**src/rtl/sort_pkg.sv**
```systemverilog
// rtl/sort_pkg.sv - shared widths, block sizes and state encodings for the sorting pipeline
package sort_pkg;

    localparam int DATA_WIDTH = 8;
    localparam int BLK_IN     = 8;
    localparam int BLK_OUT    = 16;

    localparam logic [1:0] ST_IDLE  = 2'd0;
    localparam logic [1:0] ST_WAIT2 = 2'd1;
    localparam logic [1:0] ST_MERGE = 2'd2;

endpackage

```
**src/rtl/merge_head_sel.sv**
```systemverilog
// rtl/merge_head_sel.sv - picks which buffer head is emitted next in a descending two-way merge
module merge_head_sel #(
    parameter int DATA_WIDTH = 8
) (
    input  logic [DATA_WIDTH-1:0] head_a,
    input  logic [DATA_WIDTH-1:0] head_b,
    input  logic [3:0]            rem_a,
    input  logic [3:0]            rem_b,
    output logic                  take_a
);

    // Strictly-greater compare so equal heads go to the second-arrived block (b);
    // an exhausted b forces a, an exhausted a can never win.
    assign take_a = (rem_b == 4'd0) | ((rem_a != 4'd0) & (head_a > head_b));

endmodule

```
**src/rtl/level_4_merge.sv**
```systemverilog
// rtl/level_4_merge.sv - serial merge of two sorted 8-element blocks into one 16-element block; option LEVEL4_HOLD_OUTPUT_EN
module level_4_merge
    import sort_pkg::*;
#(
    parameter int DATA_WIDTH = sort_pkg::DATA_WIDTH
) (
    input  logic                            clk,
    input  logic                            rst,
    input  logic [BLK_IN*DATA_WIDTH-1:0]    idata,
    input  logic                            ivalid,
    output logic [BLK_OUT*DATA_WIDTH-1:0]   odata,
    output logic                            ovalid,
    output logic                            obusy,
    output logic                            odrop
);

    localparam int IW = BLK_IN * DATA_WIDTH;
    localparam int OW = BLK_OUT * DATA_WIDTH;
    localparam logic [3:0] REM_FULL = 4'(BLK_IN);

    logic [1:0]            state;
    logic [1:0]            state_nxt;
    logic [IW-1:0]         buf_a;
    logic [IW-1:0]         buf_b;
    logic [3:0]            rem_a;
    logic [3:0]            rem_b;
    logic [3:0]            cnt;
    logic                  take_a;
    logic [DATA_WIDTH-1:0] head_a;
    logic [DATA_WIDTH-1:0] head_b;
    logic [DATA_WIDTH-1:0] head;
    logic [OW-1:0]         shift_base;

    assign head_a = buf_a[IW-1 -: DATA_WIDTH];
    assign head_b = buf_b[IW-1 -: DATA_WIDTH];
    assign head   = take_a ? head_a : head_b;
    assign obusy  = (state == ST_MERGE);

`ifdef LEVEL4_HOLD_OUTPUT_EN
    // odata still holds the previous result on the first merge step, so start from zero.
    assign shift_base = (cnt == 4'd0) ? '0 : odata;
`else
    // odata is already zero on entry to MERGE in this build.
    assign shift_base = odata;
`endif

    merge_head_sel #(
        .DATA_WIDTH (DATA_WIDTH)
    ) u_head_sel (
        .head_a (head_a),
        .head_b (head_b),
        .rem_a  (rem_a),
        .rem_b  (rem_b),
        .take_a (take_a)
    );

    // Next-state: capture A, capture B, then 16 merge steps.
    always_comb begin
        state_nxt = state;
        case (state)
            ST_IDLE:  if (ivalid) state_nxt = ST_WAIT2;
            ST_WAIT2: if (ivalid) state_nxt = ST_MERGE;
            ST_MERGE: if (cnt == 4'd15) state_nxt = ST_IDLE;
            default:  state_nxt = ST_IDLE;
        endcase
    end

    // Datapath: block capture, one merge step per MERGE cycle, output pulses.
    always_ff @(posedge clk or posedge rst) begin
        if (rst) begin
            state  <= ST_IDLE;
            buf_a  <= '0;
            buf_b  <= '0;
            odata  <= '0;
            cnt    <= 4'd0;
            rem_a  <= 4'd0;
            rem_b  <= 4'd0;
            ovalid <= 1'b0;
            odrop  <= 1'b0;
        end else begin
            state  <= state_nxt;
            ovalid <= 1'b0;
            odrop  <= 1'b0;
            case (state)
                ST_IDLE: begin
`ifndef LEVEL4_HOLD_OUTPUT_EN
                    odata <= '0;
`endif
                    if (ivalid) buf_a <= idata;
                end
                ST_WAIT2: begin
`ifndef LEVEL4_HOLD_OUTPUT_EN
                    odata <= '0;
`endif
                    if (ivalid) begin
                        buf_b <= idata;
                        rem_a <= REM_FULL;
                        rem_b <= REM_FULL;
                        cnt   <= 4'd0;
                    end
                end
                ST_MERGE: begin
                    // Blocks arriving mid-merge are dropped without touching the buffers.
                    odrop <= ivalid;
                    odata <= {shift_base[OW-DATA_WIDTH-1:0], head};
                    if (take_a) begin
                        buf_a <= buf_a << DATA_WIDTH;
                        rem_a <= (rem_a == 4'd0) ? 4'd0 : rem_a - 4'd1;
                    end else begin
                        buf_b <= buf_b << DATA_WIDTH;
                        rem_b <= (rem_b == 4'd0) ? 4'd0 : rem_b - 4'd1;
                    end
                    cnt <= cnt + 4'd1;
                    if (cnt == 4'd15) ovalid <= 1'b1;
                end
                default: ;
            endcase
        end
    end

endmodule
```
**config.mk**
```make
export PLATFORM = asap7
export DESIGN_NAME = level_4_merge
export DESIGN_NICKNAME = d
export VERILOG_FILES = /design/src/rtl/sort_pkg.sv /design/src/rtl/merge_head_sel.sv /design/src/rtl/level_4_merge.sv
export SDC_FILE = /design/constraint.sdc
export NUM_CORES = 1
export LEC_CHECK = 0
export BUFFER_PORTS_ARGS = -buffer_cell BUFx2_ASAP7_75t_R
export CORE_ASPECT_RATIO = 1.75
export CORE_MARGIN = 1
export CORE_UTILIZATION = 35
export CORNER = BC
export CTS_BUF_LIST = BUFx8_ASAP7_75t_R
export DETAILED_ROUTE_END_ITERATION = 12
export PLACE_DENSITY = 0.66
export SYNTH_ARGS = -nofsm -noshare
export SYNTH_HDL_FRONTEND = slang
export SYNTH_SLANG_ARGS = --single-unit
```
**constraint.sdc**
```tcl
# times in ps, capacitances in fF
create_clock -name clk -period 580 [get_ports clk]
set_clock_uncertainty 10 [all_clocks]
set_input_delay 87 -clock clk [delete_from_list [all_inputs] [get_ports clk]]
set_output_delay 87 -clock clk [all_outputs]
set_load 2 [all_outputs]
```
==> flow_summary.ini <==
[timing]
fin_crit_sh = 0.755
holdWs_ps = 27.5
setup_violations = 0
worst_slack_ps = 142
tightestPinTransition_ps = 334
slew_headroom = -0.0427
period_needed_ps = 438
hold_viol = 0
finalSetupTns_ps = 0
rsz0062_at_grt = false
max_freq_mhz = 2280
slew_viol_final = 30

[global_routing]
overflow = 0
grt_pass1_vias = 12229
grt_first_pass_wirelength_um = 6900
grt_max_degree = 140
grt_use_total = 0.0817

[yosys]
syn_area_sq_um = 194
yosysWarnings = 1
yosys.cell_count.top_type = DFFASRHQNx1
yosys.area.top_type = DFFASRHQNx1
synth_seq_area_share = 0.532
ys_async_sr_fraction = 1.00
yosysUniqueCellTypes = 29
synth_area_leaders = DFFASRHQNx1 53%, OA211x2 10%, NAND2x1 8.2%, INVx1 5.1%, OAI21x1 3.2%
syn_avg_cell_area_sq_um = 0.149
synth_common_cells = 272 x DFFASRHQNx1, 225 x INVx1, 182 x NAND2x1
yosysTopAreaCellShare = 0.532
syn_inst = 1303
ys.flop_type = DFFASRHQNx1
synth-seq-cells = 272

[worst_setup_path]
path_cells = INVx2 > NAND2x2 > INVx1 > BUFx2
critPathKind = flop to output pin
reg2reg_depth = 7
required_ps = 483
worst_setup_path_startpoint = state[1]
slowest_stage = DFFASRHQNx1
slowest_delay_ps = 91
critPathCaptureType = output pin
crit_arrival_ps = 341
reg2reg_from = state[1]
cp_max_fo = 27
startpoint_type = flop

[floorplanning]
dieHeight_um = 33.1
fp.dieArea_sq_um = 656
rows = 115
start_util = 0.352
die_x_um = 19.8
core_sq_um = 552
io_pins = 198

[clock_tree]
cts_sinks = 272
postCtsHoldBufs = 0
cts_setup_buffers = 0
cts_buffers = 29
clkLatencyLatePin_ps = 66
clockBufferDepth = 3
cts.repair.resized = 0
cts_htree_levels = 1
cts_tree = built
path_clk_slew_ps = 12
clockRootBuffer = BUFx8

[final_layout]
syn_to_final_growth_pct = 18.0
drive_above_1_share = 0.323
fillerInstances = 2665
multi_input_area_sq_um = 73.4
register_area_sq_um = 103
final_util = 0.415
fin_nets = 1789
antenna_cells = 0

[min_path]
hp-class = primary input to flop
hold_path.startpoint = idata[2]
min_path_cells = 2

[detailed_routing]
drt-initial-drc-count = 388
wirelength_um = 4520
dr.pass1.iters = 4
via_per_inst = 6.75
dr_total_vias = 13311
wl_per_cell_um = 2.29
drc = 0
drtAntennaViolNets = 0

[status]
outcome = complete, but fails checks
failed_checks = max-slew violations

[placement]
port_buffers = 197
place_ws_ps = 198
dp_hpwl_um = 3210
gp_congestion = 0.577

[power_and_ir_drop]
ir_worst_vdd_mv = 4.59
powerDensity_nw_per_um2 = 16000
leakagePower_nw = 107

[run]
max_cap_viol_count = 0
==> sequential cells by signal, summed over array words and instances (netlist names) <==
register,cells
cnt,4
state,2
ovalid,1
rem_b,4
buf_a,64
odrop,1
rem_a,4
odata,128
buf_b,64
==> report_power, final <==
part	total (W)	internal (W)	leakage (nW)	switching [W]
clock network	0.000555	0.000307	6.21	0.000247
logic	0.00179	0.000833	69.9	0.000957
registers	0.00131	0.00105	30.4	0.000256
==> per-stage QoR <==
| stage | instances | cell area [sq um] | total power, W |
|---|---|---|---|
| after floorplan | 1574 | 206 | 0.00280 |
| after global placement | 1919 | 221 | 0.00307 |
| after detailed placement | 1919 | 221 | 0.00309 |
| after CTS | 1970 | 228 | 0.00364 |
| after global routing | 1972 | 229 | 0.00378 |
| final | 1972 | 229 | 0.00365 |
==> critical path, delay by kind of cell (launching register included) <==
kind                   cells  cell delay (ps)
flip-flops                 1               91
buffers and inverters      3              134
AND/OR/NAND/NOR            1               44
==> cells in the final DEF (no fill, tap or decap), types with 3 or more instances in the layout <==
master       instances
AO21x1              41
OAI21x1             54
AND5x1               3
INVx1              232
AO221x1             10
AOI21x1             50
XNOR2x2              3
AND4x1              19
XOR2x2               5
AO32x1               9
BUFx8               39
NAND2x1            181
BUFx6f               8
OA21x2              61
OR3x1                5
BUFx2              197
BUFx3                4
NOR2x1              12
TIEHIx1            272
OA211x2            171
AND3x1              13
AOI22x1              3
AND2x2              62
DFFASRHQNx1        272
==> layer usage <==
layer / vias to the layer above / share of wire / GRT usage / wire length [um]
M1: 4862 / - / - / -
M2: 7601 / 0.33 / 0.175 / 1510
M3: 766 / 0.53 / 0.180 / 2420
M4: 82 / 0.11 / 0.0252 / 493
M5: 0 / 0.021 / 0.0162 / 95
M6: 0 / 0 / 0 / 0
M7: - / 0 / 0 / 0
==> final timing paths <==
path,to,slack (ps)
worst max-delay path,obusy,142
worst min-delay path,buf_b[2],27
worst max register to register,buf_a[26],177
worst min register to register,buf_b[50],29
max in group asynchronous,odata[45],388
min in group asynchronous,odata[63],28
==> kinds of logic after synthesis <==
| family | Yosys count | share of synthesized area |
|---|---|---|
| compound gates | 401 | 0.233 |
| xor+xnor | 8 | 0.00662 |
| fa+ha+maj | 1 | 0.000677 |
| buf+inv | 319 | 0.0903 |
| flops | 272 | 0.532 |
| other cells | 1 | 0.000226 |
| simple gates | 301 | 0.138 |
==> area by class of cell <==
type,count,share of cell area
Clock buffer,39,0.0298
Clock inverter,12,0.00261
Inverter,225,0.0433
Multi-Input combinational cell,711,0.320
Sequential cell,272,0.450
Tap cell,230,0.0293
Tie cell,272,0.0520
Timing Repair Buffer,211,0.0722
(Power assumes the default switching activity.)
